## config.mk

```make
export PLATFORM = asap7
export DESIGN_NAME = serial_seq_gen
export DESIGN_NICKNAME = d
export VERILOG_FILES = /design/src/rtl/serial_seq_gen.sv
export SDC_FILE = /design/constraint.sdc
export NUM_CORES = 1
export LEC_CHECK = 0
export ABC_AREA = 1
export BUFFER_PORTS_ARGS = -buffer_cell BUFx2_ASAP7_75t_R
export CORE_MARGIN = 2
export CORE_UTILIZATION = 51
export CORNER = TC
export CTS_BUF_LIST = BUFx4_ASAP7_75t_R
export CTS_CLUSTER_SIZE = 25
export DETAILED_ROUTE_END_ITERATION = 7
export GPL_TIMING_DRIVEN = 0
export PLACE_DENSITY_LB_ADDON = 0.3
export SLEW_MARGIN = 5
export SYNTH_ARGS = -nofsm -noshare
export SYNTH_HDL_FRONTEND = slang
export SYNTH_SLANG_ARGS = --single-unit
```

## constraint.sdc

```tcl
# times in ps, capacitances in fF
create_clock -name clk -period 380 [get_ports clk]
set_input_delay 76 -clock clk [delete_from_list [all_inputs] [get_ports clk]]
set_output_delay 76 -clock clk [all_outputs]
set_load 0.5 [all_outputs]
```

## src/rtl/serial_seq_gen.sv

```systemverilog
// serial_seq_gen: MSB-first serial pattern transmitter with repeat passes and inter-pass gap.
module serial_seq_gen #(
   parameter int WIDTH = 16,
   parameter int GAP = 1
) (
   input  logic                   clk,
   input  logic                   reset,
   input  logic                   load,
   input  logic [WIDTH-1:0]       pattern,
   input  logic [$clog2(WIDTH):0] len,
   input  logic [3:0]             reps,
   input  logic                   start,
   input  logic                   abort,
   output logic                   I,
   output logic                   valid,
   output logic                   busy,
   output logic                   done,
   output logic                   err
);
   localparam int LW = $clog2(WIDTH) + 1;
   localparam int IW = $clog2(WIDTH);
   localparam int GW = GAP > 1 ? $clog2(GAP) : 1;
   typedef enum logic [1:0] {S_IDLE, S_SEND, S_GAP} state_t;
   state_t state, state_d;
   logic [WIDTH-1:0] pat_q, pat_d;
   logic [LW-1:0] len_q, len_d;
   logic [3:0] reps_q, reps_d, pass_q, pass_d;
   logic [IW-1:0] idx_q, idx_d, first_idx;
   logic [GW-1:0] gap_q, gap_d;
   logic i_d, valid_d, done_d, err_d, legal;
   // Freshly loaded values are visible in the same cycle so load+start sends them.
   assign pat_d = (state == S_IDLE && load) ? pattern : pat_q;
   assign len_d = (state == S_IDLE && load) ? len : len_q;
   assign reps_d = (state == S_IDLE && load) ? reps : reps_q;
   assign legal = len_d != '0 && len_d <= LW'(WIDTH);
   assign first_idx = IW'(len_d - 1'b1);
   assign busy = state != S_IDLE;
   always_comb begin
      state_d = state;
      idx_d = idx_q;
      pass_d = pass_q;
      gap_d = gap_q;
      i_d = 1'b0;
      valid_d = 1'b0;
      done_d = 1'b0;
      err_d = 1'b0;
      case (state)
         S_IDLE:
            if (start && !abort) begin
               if (legal) begin
                  state_d = S_SEND;
                  idx_d = first_idx;
                  pass_d = '0;
                  i_d = pat_d[first_idx];
                  valid_d = 1'b1;
               end else
                  err_d = 1'b1;
            end
         S_SEND:
            if (abort)
               state_d = S_IDLE;
            else if (idx_q != '0) begin
               idx_d = idx_q - 1'b1;
               i_d = pat_q[idx_d];
               valid_d = 1'b1;
            end else if (pass_q == reps_q) begin
               state_d = S_IDLE;
               done_d = 1'b1;
            end else begin
               pass_d = pass_q + 4'd1;
               if (GAP > 0) begin
                  state_d = S_GAP;
                  gap_d = GW'(GAP - 1);
               end else begin
                  idx_d = first_idx;
                  i_d = pat_q[first_idx];
                  valid_d = 1'b1;
               end
            end
         S_GAP:
            if (abort)
               state_d = S_IDLE;
            else if (gap_q != '0)
               gap_d = gap_q - 1'b1;
            else begin
               state_d = S_SEND;
               idx_d = first_idx;
               i_d = pat_q[first_idx];
               valid_d = 1'b1;
            end
         default: state_d = S_IDLE;
      endcase
   end
   always_ff @(posedge clk or negedge reset)
      if (!reset) begin
         state <= S_IDLE;
         pat_q <= '0;
         len_q <= '0;
         reps_q <= '0;
         pass_q <= '0;
         idx_q <= '0;
         gap_q <= '0;
         I <= 1'b0;
         valid <= 1'b0;
         done <= 1'b0;
         err <= 1'b0;
      end else begin
         state <= state_d;
         pat_q <= pat_d;
         len_q <= len_d;
         reps_q <= reps_d;
         pass_q <= pass_d;
         idx_q <= idx_d;
         gap_q <= gap_d;
         I <= i_d;
         valid <= valid_d;
         done <= done_d;
         err <= err_d;
      end
endmodule
```

## asap7_excerpts/config.mk

```make
# From asap7/config.mk (excerpt)
# A value set with ?= is a default, which the design's own settings replace.
export DONT_USE_CELLS          = *x1p*_ASAP7* *xp*_ASAP7*
export DONT_USE_CELLS          += SDF* ICG*
export PLACE_DENSITY ?= 0.60
export MIN_ROUTING_LAYER       ?= M2
export MIN_CLK_ROUTING_LAYER   ?= M4
export MAX_ROUTING_LAYER       ?= M7
```

## asap7_excerpts/tech.lef

```lef
# From asap7/lef/asap7_tech_1x_201209.lef (excerpt)
LAYER M2
  TYPE ROUTING ;
  DIRECTION HORIZONTAL ;
  WIDTH 0.018 ;
  PITCH 0.045 0.036 ;
END M2
LAYER M3
  TYPE ROUTING ;
  DIRECTION VERTICAL ;
  PITCH 0.036 ;
  WIDTH 0.018 ;
END M3
LAYER M4
  TYPE ROUTING ;
  DIRECTION HORIZONTAL ;
  PITCH 0.048 ;
  WIDTH 0.024 ;
END M4
LAYER M5
  TYPE ROUTING ;
  DIRECTION VERTICAL ;
  PITCH 0.048 ;
  WIDTH 0.024 ;
END M5
LAYER M6
  TYPE ROUTING ;
  DIRECTION HORIZONTAL ;
  PITCH 0.064 ;
  WIDTH 0.032 ;
END M6
LAYER M7
  TYPE ROUTING ;
  DIRECTION VERTICAL ;
  PITCH 0.064 ;
  WIDTH 0.032 ;
  TYPE ROUTING ;
  DIRECTION VERTICAL ;
END M7
# From asap7/lef/asap7sc7p5t_28_R_1x_220121a.lef (excerpt)
SITE asap7sc7p5t
  CLASS CORE ;
  SIZE 0.054 BY 0.270 ;
END asap7sc7p5t
```

## asap7_excerpts/setRC.tcl

```tcl
# From asap7/setRC.tcl (excerpt)
# Resistance in kohm and capacitance in fF, per um of wire. Final timing uses extracted values instead.
set_layer_rc -layer M2 -resistance 4.62311E-02 -capacitance 1.84542E-01
set_layer_rc -layer M3 -resistance 3.63251E-02 -capacitance 1.53955E-01
set_layer_rc -layer M4 -resistance 2.03083E-02 -capacitance 1.89434E-01
set_layer_rc -layer M5 -resistance 1.93005E-02 -capacitance 1.71593E-01
set_layer_rc -layer M6 -resistance 1.18619E-02 -capacitance 1.76146E-01
set_layer_rc -layer M7 -resistance 1.25311E-02 -capacitance 1.47030E-01
set_wire_rc -signal -resistance 3.23151E-02 -capacitance 1.73323E-01
set_wire_rc -clock -resistance 5.13971E-02 -capacitance 1.44549E-01
```

## asap7_excerpts/cells.lib

```liberty
/* Parts of the Liberty data used for synthesis and timing (excerpt, values as in the source).
   Cells: for some kinds of gate, the type with the most instances after synthesis (run 1). Some
   cells of the worst setup path after layout (run 1) are included. Some of that path's arcs have
   their delay table, in full. The other tables are samples, cut to their first index points. All
   files have the units and conditions of the first. Other cells, attributes and tables are omitted.
   */
/* asap7/lib/NLDM/asap7sc7p5t_INVBUF_RVT_TT_nldm_220122.lib.gz */
library (asap7sc7p5t_INVBUF_RVT_TT_nldm_211120) {
  delay_model : table_lookup;
  capacitive_load_unit (1,ff);
  leakage_power_unit : "1pW";
  time_unit : "1ps";
  voltage_unit : "1V";
  nom_temperature : 25;
  nom_voltage : 0.7;
  operating_conditions (PVT_0P7V_25C) {
    process : 1;
    temperature : 25;
    voltage : 0.7;
  }
  cell (INVx1_ASAP7_75t_R) {
    area : 0.04374;
    leakage_power () {
      value : 51.1588;
    }
    pin (Y) {
      direction : output;
      function : "!A";
    }
    pin (A) {
      direction : input;
      capacitance : 0.619928;
    }
  }
}
/* asap7/lib/NLDM/asap7sc7p5t_OA_RVT_TT_nldm_211120.lib.gz */
library (asap7sc7p5t_OA_RVT_TT_nldm_211120) {
  cell (OAI21x1_ASAP7_75t_R) {
    area : 0.11664;
    leakage_power () {
      value : 140.085;
    }
    pin (Y) {
      direction : output;
      function : "(!A1 * !A2) + (!B)";
    }
    pin (A1) {
      direction : input;
      capacitance : 1.1124;
    }
    pin (A2) {
      direction : input;
      capacitance : 0.952497;
    }
    pin (B) {
      direction : input;
      capacitance : 1.25069;
    }
  }
}
/* asap7/lib/NLDM/asap7sc7p5t_SEQ_RVT_TT_nldm_220123.lib */
library (asap7sc7p5t_SEQ_RVT_TT_nldm_220123) {
  power_lut_template (passive_power_template_7x1) {
    variable_1 : input_transition_time;
  }
  cell (DFFASRHQNx1_ASAP7_75t_R) {
    area : 0.37908;
    leakage_power () {
      value : 288.555;
    }
    pin (QN) {
      direction : output;
      function : "IQN";
    }
    pin (CLK) {
      direction : input;
      capacitance : 0.462899;
      internal_power () {
        when : "(!D * !RESETN * !SETN * !QN)";
        rise_power (passive_power_template_7x1) {
          index_1 ("5, 10");
          values ( \
            "0.267014, 0.264108" \
          );
        }
      }
    }
    pin (D) {
      direction : input;
      capacitance : 0.561679;
    }
    pin (RESETN) {
      direction : input;
      capacitance : 0.73979;
    }
    pin (SETN) {
      direction : input;
      capacitance : 1.07945;
    }
    ff (IQN,IQNN) {
      clear : "!SETN";
      clocked_on : "CLK";
      next_state : "!D";
      preset : "!RESETN";
    }
  }
}
/* asap7/lib/NLDM/asap7sc7p5t_SIMPLE_RVT_TT_nldm_211120.lib.gz */
library (asap7sc7p5t_SIMPLE_RVT_TT_nldm_211120) {
  lu_table_template (delay_template_7x7_x1) {
    variable_1 : input_net_transition;
    variable_2 : total_output_net_capacitance;
  }
  cell (AND2x4_ASAP7_75t_R) {
    area : 0.1458;
    pin (Y) {
      direction : output;
      function : "(A * B)";
      timing () {
        related_pin : "B";
        timing_sense : positive_unate;
        timing_type : combinational;
        cell_rise (delay_template_7x7_x1) {
          index_1 ("5, 10, 20, 40, 80, 160, 320");
          index_2 ("2.88, 5.76, 11.52, 23.04, 46.08, 92.16, 184.32");
          values ( \
            "18.6756, 22.2682, 28.5449, 40.2857, 63.2685, 109.031, 200.424", \
            "20.1789, 23.7591, 30.0405, 41.7883, 64.7817, 110.548, 201.936", \
            "23.3771, 26.9482, 33.2286, 44.9868, 67.9941, 113.772, 205.17", \
            "28.2726, 31.9331, 38.3142, 50.109, 73.11, 118.879, 210.289", \
            "34.775, 38.4717, 44.768, 56.6828, 79.77, 125.643, 216.998", \
            "43.2358, 47.1337, 53.5716, 65.3114, 88.4222, 134.665, 225.958", \
            "53.4335, 57.8262, 64.5998, 76.3532, 99.2799, 145.099, 236.736" \
          );
        }
      }
    }
    pin (A) {
      direction : input;
      capacitance : 1.02282;
    }
    pin (B) {
      direction : input;
      capacitance : 0.986417;
    }
  }
  cell (NAND2x1_ASAP7_75t_R) {
    area : 0.08748;
    leakage_power () {
      value : 91.2355;
    }
    pin (Y) {
      direction : output;
      function : "(!A) + (!B)";
    }
    pin (A) {
      direction : input;
      capacitance : 0.990183;
    }
    pin (B) {
      direction : input;
      capacitance : 0.990331;
    }
  }
  cell (NOR2x1_ASAP7_75t_R) {
    area : 0.08748;
    leakage_power () {
      value : 82.0628;
    }
    pin (Y) {
      direction : output;
      function : "(!A * !B)";
      timing () {
        related_pin : "B";
        timing_sense : negative_unate;
        timing_type : combinational;
        cell_fall (delay_template_7x7_x1) {
          index_1 ("5, 10, 20, 40, 80, 160, 320");
          index_2 ("0.72, 1.44, 2.88, 5.76, 11.52, 23.04, 46.08");
          values ( \
            "7.43746, 9.9339, 14.7059, 24.0768, 42.7838, 80.1094, 154.764", \
            "9.06089, 11.5417, 16.4448, 25.7787, 44.5342, 81.8424, 156.466", \
            "11.6821, 14.8341, 19.867, 29.299, 48.0189, 85.2409, 159.968", \
            "15.2783, 19.5744, 26.2043, 36.3938, 55.0684, 92.5107, 166.811", \
            "20.1884, 25.9605, 35.1044, 48.7026, 69.7167, 107.044, 181.205", \
            "26.9752, 34.8514, 47.2917, 66.0905, 94.0984, 135.964, 210.14", \
            "36.3657, 47.0843, 63.6853, 89.4632, 127.108, 184.665, 268.804" \
          );
        }
      }
    }
    pin (A) {
      direction : input;
      capacitance : 1.00136;
    }
    pin (B) {
      direction : input;
      capacitance : 1.01718;
    }
  }
}
```

# Use of the excerpt's cells after synthesis (run 1)
# synth_cells_by_type
lib_cell	n	area_um2
OAI21x1	54	6.299
NAND2x1	48	4.199
INVx1	47	2.056
DFFASRHQNx1	39	14.784
NOR2x1	22	1.925
AND2x4	1	0.146
other types (23)	104	12.408
total	315	41.815

# Worst setup path after layout (run 1), arc by arc
# Loads are pin plus wire capacitance. Wire resistance can move a delay away from a plain table lookup.
# layout_launch
path_type	reg-to-reg
launch_clock_arrival_ps	56.4
# layout_path_arcs
lib_cell	arc	edge_in_out	input_wire_delay_ps	input_slew_ps	output_load_fF	cell_delay_ps	out_arrival_ps
DFFASRHQNx1	CLK -> QN	rise -> rise	0.0	25.0	4.42	78.9	135.3
AND2x4	B -> Y	rise -> rise	0.2	54.1	3.21	30.9	166.4
NAND2x2	B -> Y	rise -> fall	0.4	13.6	4.13	13.2	179.9
OAI21x1	A2 -> Y	fall -> rise	0.5	18.1	8.34	43.1	223.5
NOR2x2	A -> Y	rise -> fall	1.1	81.4	4.17	33.0	257.6
NAND2x2	B -> Y	fall -> rise	0.8	35.8	2.22	19.4	277.8
NOR2x1	B -> Y	rise -> fall	0.1	20.6	1.07	13.3	291.3
XOR2x2	A -> Y	fall -> rise	0.1	14.4	5.42	44.2	335.6
NOR2x2	B -> Y	rise -> fall	0.9	30.9	5.90	23.3	359.8
OR2x6	B -> Y	fall -> fall	0.8	31.9	4.40	34.0	394.6
OAI21x1	A2 -> Y	fall -> rise	0.4	13.7	0.87	13.2	408.3
# layout_capture
arrival_time_ps	408.3
required_ps	417.8
setup_slack_ps	9.5

==> qor.yml, run 1 <==
status:
  status: "finished, final reports clean"
cts:
  cts_resized: 0
  cts_sinks: 39
  root_buffer: "BUFx4"
  cts_setup_buffers: 0
  ctsHtreeMaxLevel: 2
  cts_tree: "done"
  cts_buffer_depth: 2
  worstSkewPairLatency_ps: 56
  clk_pin_slew_ps: 25
  hold_buffers: 0
  cts_buffers: 5
worst_setup_path:
  worstPathCellList: "AND2x4 -> NAND2x2 -> OAI21x1 -> NOR2x2 -> NAND2x2 -> NOR2x1 -> XOR2x2 -> NOR2x2 -> OR2x6 -> OAI21x1"
  max_stage_delay_ps: 79
  endpoint_kind: "flip-flop"
  crit_required_ps: 418
  path_max_fanout: 6
  crit_type: "reg2reg"
  timing.rr.start: "state[0]"
  slowest_stage: "DFFASRHQNx1"
  worst_setup_path_start_kind: "flip-flop"
  worst-endpoint-arrival_ps: 408
  cp-startpoint: "state[0]"
routing:
  first_pass_iters: 4
  via_per_inst: 6.21
  route.vias.total: 2896
  antenna_left: 0
  detail_route.wl_per_cell_microns: 1.64
  routed_wl_microns: 765
  initialDrtViolationCount: 68
  drc_errors: 0
worst_hold_path:
  min_from: "start"
  worst_hold_path_type: "in2reg"
place:
  dp_hpwl_microns: 614
  gp_congestion: 0.580
  io_buffers: 34
  pre_cts_ws_ps: -11.2
yosys:
  synth_commonest_cells: "54 x OAI21x1, 48 x NAND2x1, 47 x INVx1"
  ys_seq_area_share_pct: 35.4
  synthFlopType: "DFFASRHQNx1"
  yosys.area_share.simple_pct: 26.4
  ys_ff_latch: 39
  synthTopCellsByArea: "DFFASRHQNx1 35%, OAI21x1 15%, NAND2x1 10%, INVx1 4.9%, NOR2x1 4.6%"
  yosys.area_share.adder_pct: 0
  synth_top_area_share_pct: 35.4
  synth_comb_area_leader: "simple AND/OR/NAND/NOR gates"
  synth-compound-area-share_pct: 25.8
  synth-xor-area-share_pct: 4.22
  yosysWarningCount: 1
  synth.most_common_cell: "OAI21x1"
  synth_area_leader_cell: "DFFASRHQNx1"
  yosys.cell_types.count: 29
  synth_cells: 315
  async_reset_ff_share_pct: 100
  synth_area_sq_um: 41.8
  avgSynthCellArea_sq_um: 0.133
global_routing:
  grt_max_degree: 40
  first_global_vias: 2652
  grt_usage_pct: 5.73
  overflow: 0
  grt_pass1_wl_microns: 1280
timing:
  rsz0062_at_grt: "false"
  worst_slew_pin_slew_ps: 179
  skew_ps: 3.86
  finalHoldViolCount: 0
  min_period_ps: 370
  period_share_pct: 97.5
  setup_viol: 0
  hold_ws_ps: 36.2
  timing.final.ws_setup_ps: 9.51
  relSlewSlack_pct: 44.2
  slew_viol_final: 0
  fmax_mhz: 2700
layout:
  drive_gt1_share_pct: 24.9
  multi_input_area_sq_um: 23.6
  layout-area-overhead-vs-synth_pct: 17.6
  regArea_sq_um: 14.8
  antenna_cells: 0
  nets: 431
  nFillCells: 444
job:
  drv_cap: 0
floorplan:
  rows: 32
  fp.dieH_microns: 13.1
  die_area_sq_um: 170
  io_pins: 35
  core_sq_um: 77.4
  die_x_microns: 13.1
  initial_core_util_pct: 54.0
pwr:
  power_density_mw_per_mm2: 18200
  peakVddDrop_mv: 4.61
  cellLeakagePower_nw: 32.4
  power_uw: 897
==> power breakdown <==
group	switching (mW)	leakage, nW	total, mW	internal (mW)
Clock	0.0412	0.870	0.0718	0.0306
Combinational	0.348	25.0	0.587	0.239
Sequential	0.0526	6.51	0.239	0.186
==> logic make-up after synthesis <==
group           after synthesis
compound gates               95
xor+xnor                     11
buf+inv                      59
flops                        39
other cells                   1
simple gates                110
==> registers in the layout, indices dropped and copies added, names as in the netlist <==
signal	cells
pat_q	16
state	2
I	1
pass_q	4
valid	1
done	1
len_q	5
idx_q	4
err	1
reps_q	4
==> placed cells by master (no fill, tap or decap), types with 4 or more instances in the layout <==
cell / count
OAI21x1: 54
NAND2x1: 48
INVx1: 47
DFFASRHQNx1: 39
TIEHIx1: 39
BUFx2: 37
NOR2x1: 22
AOI21x1: 16
AO21x1: 13
BUFx3: 11
NAND3x1: 9
XOR2x2: 8
AND2x2: 8
NAND2x2: 7
OA21x2: 6
BUFx4: 6
AND3x1: 5
OR3x1: 4
==> through the flow <==
stage	std cells	util [%]	area, sq um	setup TNS, ps
3_5_place_dp	451	61.7	47.8	-42.4
5_1_grt	466	63.5	49.2	0
6_report	466	63.5	49.2	0
4_1_cts	459	62.7	48.6	0
2_1_floorplan	353	-	43.5	0
3_3_place_gp	451	61.7	47.8	-31.6
==> metal layers <==
layer	wire length, microns	global-route usage (%)
M7	0	0
M6	0	0
M5	32	1.82
M4	66	1.68
M3	351	10.3
M2	315	14.2
==> final cells by class <==
| type | instances | share of cell area [%] |
|---|---|---|
| timing repair buffer | 41 | 6.28 |
| clock buffer | 6 | 1.24 |
| tap | 64 | 3.79 |
| buffer | 11 | 2.58 |
| tie | 39 | 3.47 |
| sequential | 39 | 30.1 |
| multi-input combinational | 216 | 48.0 |
| inverter | 48 | 4.33 |
| clock inverter | 2 | 0.296 |
==> worst paths after layout <==
path	cells past startpoint	endpoint	slack, ps
min in group asynchronous	1	reps_q[1]	46
setup / recovery	10	pass_q[2]	10
setup reg to reg	10	pass_q[2]	10
hold / removal	2	err	36
hold reg to reg	1	idx_q[2]	57
max in group asynchronous	1	pat_q[8]	294
==> critical path, delay by kind of cell (launching register included) <==
family / cells / cell delay [ps]
flip-flops: 1 / 79
AND/OR/NAND/NOR: 7 / 167
XOR/XNOR: 1 / 44
AO/OA/AOI/OAI: 2 / 56
Note: power is estimated with default switching activity, not from simulation.
==> run 2: changes to the inputs <==
- MAX_ROUTING_LAYER: unset -> M5
==> run 2 against run 1 <==
Against the previous run: design area is 0.36% lower; clock power hardly changed; die area unchanged.
==> qor.yml, run 2 (same netlist as run 1, synthesis figures left out) <==
status:
  status: "finished, final reports clean"  # unchanged
timing:
  min_period_ps: 368  # was 370 ps
  skew_ps: 3.77  # was 3.86 ps
  relSlewSlack_pct: 45.0  # was 44.2%
  rsz0062_at_grt: "false"  # unchanged
  setup_viol: 0  # unchanged
  timing.final.ws_setup_ps: 11.6  # was 9.51 ps
  period_share_pct: 96.9  # was 97.5%
  fmax_mhz: 2710  # was 2700 MHz
  hold_ws_ps: 36.2  # about the same
  worst_slew_pin_slew_ps: 176  # was 179 ps
  slew_viol_final: 0  # unchanged
  finalHoldViolCount: 0  # unchanged
layout:
  nets: 429  # was 431
  final_core_util_pct: 63.3  # was 63.5%
  top_register: "pat_q"  # unchanged
  fin_area_sq_um: 49.0  # was 49.2 sq um
  layout-area-overhead-vs-synth_pct: 17.2  # was 17.6%
  final_common_cell: "OAI21x1"  # unchanged
  antenna_cells: 0  # unchanged
  largest_reg_flops: 16  # unchanged
  layout_common_cells: "54 x OAI21x1, 48 x NAND2x1, 47 x INVx1"  # unchanged
  largest_registers: "pat_q x16, len_q x5"  # unchanged
  drive_gt1_share_pct: 24.5  # was 24.9%
routing:
  first_pass_iters: 4  # unchanged
  route.vias.total: 2845  # was 2,896
  detail_route.wl_per_cell_microns: 1.63  # was 1.64 microns
  routed_wl_microns: 758  # was 765 microns
  initialDrtViolationCount: 63  # was 68
  via_per_inst: 6.13  # was 6.21
  drc_errors: 0  # unchanged
  antenna_left: 0  # unchanged
cts:
  ctsHtreeMaxLevel: 2  # unchanged
  hold_buffers: 0  # unchanged
  cts_resized: 0  # unchanged
  worstSkewPairLatency_ps: 57  # was 56 ps
  cts_buffer_depth: 2  # unchanged
  root_buffer: "BUFx4"  # unchanged
  clk_pin_slew_ps: 25  # about the same
  cts_sinks: 39  # unchanged
  cts_buffers: 5  # unchanged
  cts_tree: "done"  # unchanged
worst_setup_path:
  worst_setup_path_start_kind: "flip-flop"  # unchanged
  reg2reg_depth: 10  # unchanged
  slowest_stage: "DFFASRHQNx1"  # unchanged
  cp_common_cell: "OAI21x1"
  endpoint_kind: "flip-flop"  # unchanged
  worst-endpoint-arrival_ps: 409  # was 408 ps
  max_stage_delay_ps: 79  # about the same
  path_delay_family: "compound AO/OA/AOI/OAI gates"  # was simple AND/OR/NAND/NOR gates
  crit_type: "reg2reg"  # unchanged
  timing.rr.start: "state[0]"  # unchanged
  worstPathCellList: "AND2x4 -> NAND2x2 -> BUFx6f -> OAI21x1 -> NOR2x2 -> AOI21x1 -> OAI21x1 -> AOI21x1 -> OAI21x1 -> NAND3x1"  # was AND2x4 -> NAND2x2 -> OAI21x1 -> NOR2x2 -> NAND2x2 -> NOR2x1 -> XOR2x2 -> NOR2x2 -> OR2x6 -> OAI21x1
  r2r_slack_ps: 12  # was 10 ps
  cp-startpoint: "state[0]"  # unchanged
  r2r-end: "I"  # was pass_q[2]
  path_buf_inv: 1  # was 0
  crit_required_ps: 421  # was 418 ps
  path_max_fanout: 10  # was 6
floorplan:
  rows: 32  # unchanged
  fp.dieH_microns: 13.1  # unchanged
  die_area_sq_um: 170  # unchanged
  io_pins: 35  # unchanged
  initial_core_util_pct: 54.0  # unchanged
  core_sq_um: 77.4  # unchanged
  die_x_microns: 13.1  # unchanged
worst_hold_path:
  hold_depth: 2  # unchanged
  worst_hold_path_type: "in2reg"  # unchanged
  whs_endpoint: "err"  # unchanged
  min_from: "start"  # unchanged
pwr:
  peakVddDrop_mv: 4.59  # was 4.61 mV
  power_density_mw_per_mm2: 18200  # about the same
  cellLeakagePower_nw: 32.1  # was 32.4 nW
job:
  drv_cap: 0  # unchanged
place:
  pre_cts_ws_ps: -11.3  # was -11.2 ps
  gp_congestion: 0.638  # was 0.580
  io_buffers: 34  # unchanged
  dp_hpwl_microns: 614  # unchanged
  place_area_sq_um: 47.8  # unchanged
global_routing:
  grt_usage_pct: 7.49  # was 5.73%
  first_global_vias: 2691  # was 2,652
  grt_max_degree: 40  # unchanged
  overflow: 0  # unchanged
  grt_pass1_wl_microns: 1270  # was 1280 microns
-- run 2: cell type report --
class                           count  area (sq um)
Fill cell                         443          28.4
Multi-Input combinational cell    216          23.6
Sequential cell                    39          14.8
Timing Repair Buffer               39          2.92
Inverter                           48          2.13
Tap cell                           64          1.87
Tie cell                           39          1.71
Buffer                             11          1.27
Clock buffer                        6         0.612
Clock inverter                      2         0.146
-- run 2: timing repair --
| action | in CTS | in global routing |
|---|---|---|
| setup buffers | 0 | 5 |
| hold endpoints to repair | 0 | 0 |
| endpoints found under the setup margin | 0 | 7 |
-- run 2: through the flow --
step	std cells	setup TNS [ps]	total power [mW]
floorplan	353	0	0.741
global placement	451	-32.1	0.804
detailed placement	451	-43.3	0.809
CTS	459	0	0.880
global route	464	0	0.929
finish	464	0	0.891
-- run 2: worst max-delay path by stage --
stage / to / slack, ps / depth (start not counted)
2_1_floorplan: pass_q[3] / 30 / 10
3_3_place_gp: pass_q[3] / -10 / 12
3_5_place_dp: pass_q[2] / -11 / 12
4_1_cts: pass_q[2] / 2 / 10
5_1_grt: I / 1 / 10
6_report: I / 12 / 10
-- run 2: layer usage --
metal	wire [microns]	global-route usage, %	share of wire (%)	vias up
M7	0	-	0	-
M6	0	-	0	0
M5	36	2.09	4.7	0
M4	75	2.20	9.9	30
M3	335	10.2	44	132
M2	310	13.8	41	1547
M1	-	-	-	1136
-- run 2: worst reg2reg max path, delay by kind of cell (launching register included) --
| kind | cells | stage delay [ps] |
|---|---|---|
| DFF | 1 | 79 |
| AOI/OAI and AO/OA | 5 | 126 |
| buffers and inverters | 1 | 26 |
| and+or+nand+nor | 4 | 122 |
-- run 2: power breakdown --
| group | internal (mW) | total [mW] | switching (mW) |
|---|---|---|---|
| Combinational | 0.234 | 0.581 | 0.346 |
| Sequential | 0.186 | 0.239 | 0.0524 |
| Clock | 0.0306 | 0.0719 | 0.0412 |
==> run 3: changes to the inputs <==
- CORE_MARGIN: 2 -> 1.2
==> run 3 against run 2 <==
Against the previous run: core utilization is essentially flat; die area shrank 23%; power grew 0.17%; final cell count is the same; sequential share of layout area is essentially flat; hold slack gained 0.27 ps; combinational power is essentially flat; largest power group unchanged; clock skew shrank 0.080 ps; critical path depth is the same; sequential power is essentially flat; first-iteration DRC count shrank 3.2%; register-to-register slack is essentially flat.
==> qor.yml, run 3 (same netlist as run 1, synthesis figures left out) <==
status:
  status: "finished, final reports clean"  # unchanged
pwr:
  cellLeakagePower_nw: 32.2  # was 32.1 nW
  power_uw: 893  # was 891 uW
  p_int_uw: 452  # was 451 uW
  peakVddDrop_mv: 4.09  # was 4.59 mV
  sw_frac_of_total_pct: 49.3  # about the same
  seqPwrFrac_pct: 26.8  # about the same
  power_frac_comb_pct: 65.4  # was 65.1%
  p_switching_uw: 441  # was 440 uW
  power_density_mw_per_mm2: 18200  # about the same
  p_clk_share_pct: 7.8  # was 8.1%
routing:
  antenna_left: 0  # unchanged
  first_pass_iters: 2  # was 4
  initialDrtViolationCount: 61  # was 63
  drc_errors: 0  # unchanged
  routed_wl_microns: 755  # was 758 microns
  via_per_inst: 6.22  # was 6.13
  route.vias.total: 2887  # was 2,845
  detail_route.wl_per_cell_microns: 1.63  # about the same
place:
  dp_hpwl_microns: 601  # was 614 microns
  place_area_sq_um: 47.8  # unchanged
  gp_congestion: 0.617  # was 0.638
  io_buffers: 34  # unchanged
cts:
  cts_resized: 0  # unchanged
  hold_buffers: 0  # unchanged
  cts_sinks: 39  # unchanged
  clk_pin_slew_ps: 24  # was 25 ps
  ctsHtreeMaxLevel: 2  # unchanged
  worstSkewPairLatency_ps: 56  # was 57 ps
  cts_buffers: 5  # unchanged
  cts_setup_buffers: 0  # unchanged
  root_buffer: "BUFx4"  # unchanged
  cts_buffer_depth: 2  # unchanged
  cts_tree: "done"  # unchanged
worst_setup_path:
  reg2reg_depth: 10  # unchanged
  worst_setup_path_start_kind: "flip-flop"  # unchanged
  max_stage_delay_ps: 80  # was 79 ps
  worstPathCellList: "AND2x4 -> NAND2x2 -> BUFx6f -> OAI21x1 -> NAND2x1 -> XOR2x2 -> OAI21x1 -> AOI21x1 -> OAI21x1 -> NAND3x1"  # was AND2x4 -> NAND2x2 -> BUFx6f -> OAI21x1 -> NOR2x2 -> AOI21x1 -> OAI21x1 -> AOI21x1 -> OAI21x1 -> NAND3x1
  crit_required_ps: 420  # was 421 ps
  crit_type: "reg2reg"  # unchanged
  worst-endpoint-arrival_ps: 409  # about the same
  cp_common_cell: "OAI21x1"  # unchanged
  path_max_fanout: 10  # unchanged
  slowest_stage: "DFFASRHQNx1"  # unchanged
  endpoint_kind: "flip-flop"  # unchanged
layout:
  antenna_cells: 0  # unchanged
  top_register: "pat_q"  # unchanged
  largest_reg_flops: 16  # unchanged
  largest_registers: "pat_q x16, len_q x5"  # unchanged
  nFillCells: 451  # was 443
  nets: 429  # unchanged
  layout_common_cells: "54 x OAI21x1, 48 x NAND2x1, 47 x INVx1"  # unchanged
  fin_area_sq_um: 49.0  # about the same
  drive_gt1_share_pct: 24.5  # unchanged
  layout-area-overhead-vs-synth_pct: 17.3  # was 17.2%
  final_common_cell: "OAI21x1"  # unchanged
timing:
  hold_ws_ps: 36.4  # was 36.2 ps
  min_period_ps: 370  # was 368 ps
  tns_ps: 0  # unchanged
  setup_viol: 0  # unchanged
  relSlewSlack_pct: 45.4  # was 45.0%
  rsz0062_at_grt: "false"  # unchanged
  skew_ps: 3.69  # was 3.77 ps
  slew_viol_final: 0  # unchanged
  period_share_pct: 97.3  # was 96.9%
  fmax_mhz: 2700  # was 2710 MHz
  finalHoldViolCount: 0  # unchanged
  worst_slew_pin_slew_ps: 175  # was 176 ps
floorplan:
  core_sq_um: 77.4  # unchanged
  rows: 32  # unchanged
  fp.dieH_microns: 11.5  # was 13.1 microns
  die_x_microns: 11.5  # was 13.1 microns
  die_area_sq_um: 131  # was 170 sq um
  initial_core_util_pct: 54.0  # unchanged
  io_pins: 35  # unchanged
global_routing:
  grt_max_degree: 40  # unchanged
  grt_pass1_wl_microns: 1260  # was 1270 microns
  grt_usage_pct: 9.28  # was 7.49%
  first_global_vias: 2701  # was 2,691
  overflow: 0  # unchanged
worst_hold_path:
  worst_hold_path_type: "in2reg"  # unchanged
  hold_depth: 3  # was 2
job:
  drv_cap: 0  # unchanged
-- run 3: cell count changes in the layout (fill, tap and decap cells not counted) --
cell    change
INVx2       +2
INVx3       -2
BUFx3       -1
BUFx6f      +1
-- run 3: worst paths after layout --
| check | start | end | slack, ps |
|---|---|---|---|
| max in group asynchronous | reset | len_q[2] | 296 |
| worst min-delay path | pattern[0] | pat_q[0] | 36 |
| worst max register to register | state[0] | I | 10 |
| worst min register to register | idx_q[2] | idx_q[2] | 58 |
| worst max-delay path | state[0] | I | 10 |
| min in group asynchronous | reset | reps_q[2] | 50 |
-- run 3: layout make-up --
type                    instances  area, sq um  area share, %
inverters                      48         2.13           4.34
clock buffers                   6        0.612           1.25
repair buffers                 39         2.97           6.06
multi-input cells             216         23.6           48.1
flip-flops and latches         39         14.8           30.1
plain buffers                  11         1.27           2.59
clock inverters                 2        0.117          0.238
tie cells                      39         1.71           3.48
well taps                      64         1.87           3.80
-- run 3: power groups by stage --
stage	Clock, mW	Sequential (mW)	Combinational, mW
final	0.0699	0.239	0.584
after global routing	0.0749	0.243	0.611
after CTS	0.0709	0.239	0.569
after detailed placement	0	0.243	0.568
after global placement	0	0.242	0.562
after floorplan	0	0.235	0.506
-- run 3: worst max-delay path, delay by kind of cell, from the launching register on --
kind,cells,cell delay (ps)
AO/OA/AOI/OAI,4,100
AND/OR/NAND/NOR,4,89
flip-flops,1,80
XOR/XNOR,1,53
buffers and inverters,1,26
-- run 3: per-stage QoR --
stage	util (%)	instances	setup WS, ps
final	63.3	464	10.3
after global routing	63.3	464	0.755
after CTS	62.7	459	2.26
after detailed placement	61.7	451	-10.6
after global placement	61.7	451	-8.96
after floorplan	-	353	30.0
-- run 3: metal layers --
| layer | wire length, microns | vias up | track usage, % | part of all wire (%) |
|---|---|---|---|---|
| M1 | - | 1136 | - | - |
| M3 | 367 | 162 | 14.1 | 49 |
| M6 | 0 | 0 | - | 0 |
| M4 | 54 | 20 | 1.34 | 7.2 |
| M2 | 314 | 1569 | 17.6 | 42 |
| M5 | 18 | 0 | 1.54 | 2.4 |
| M7 | 0 | - | - | 0 |
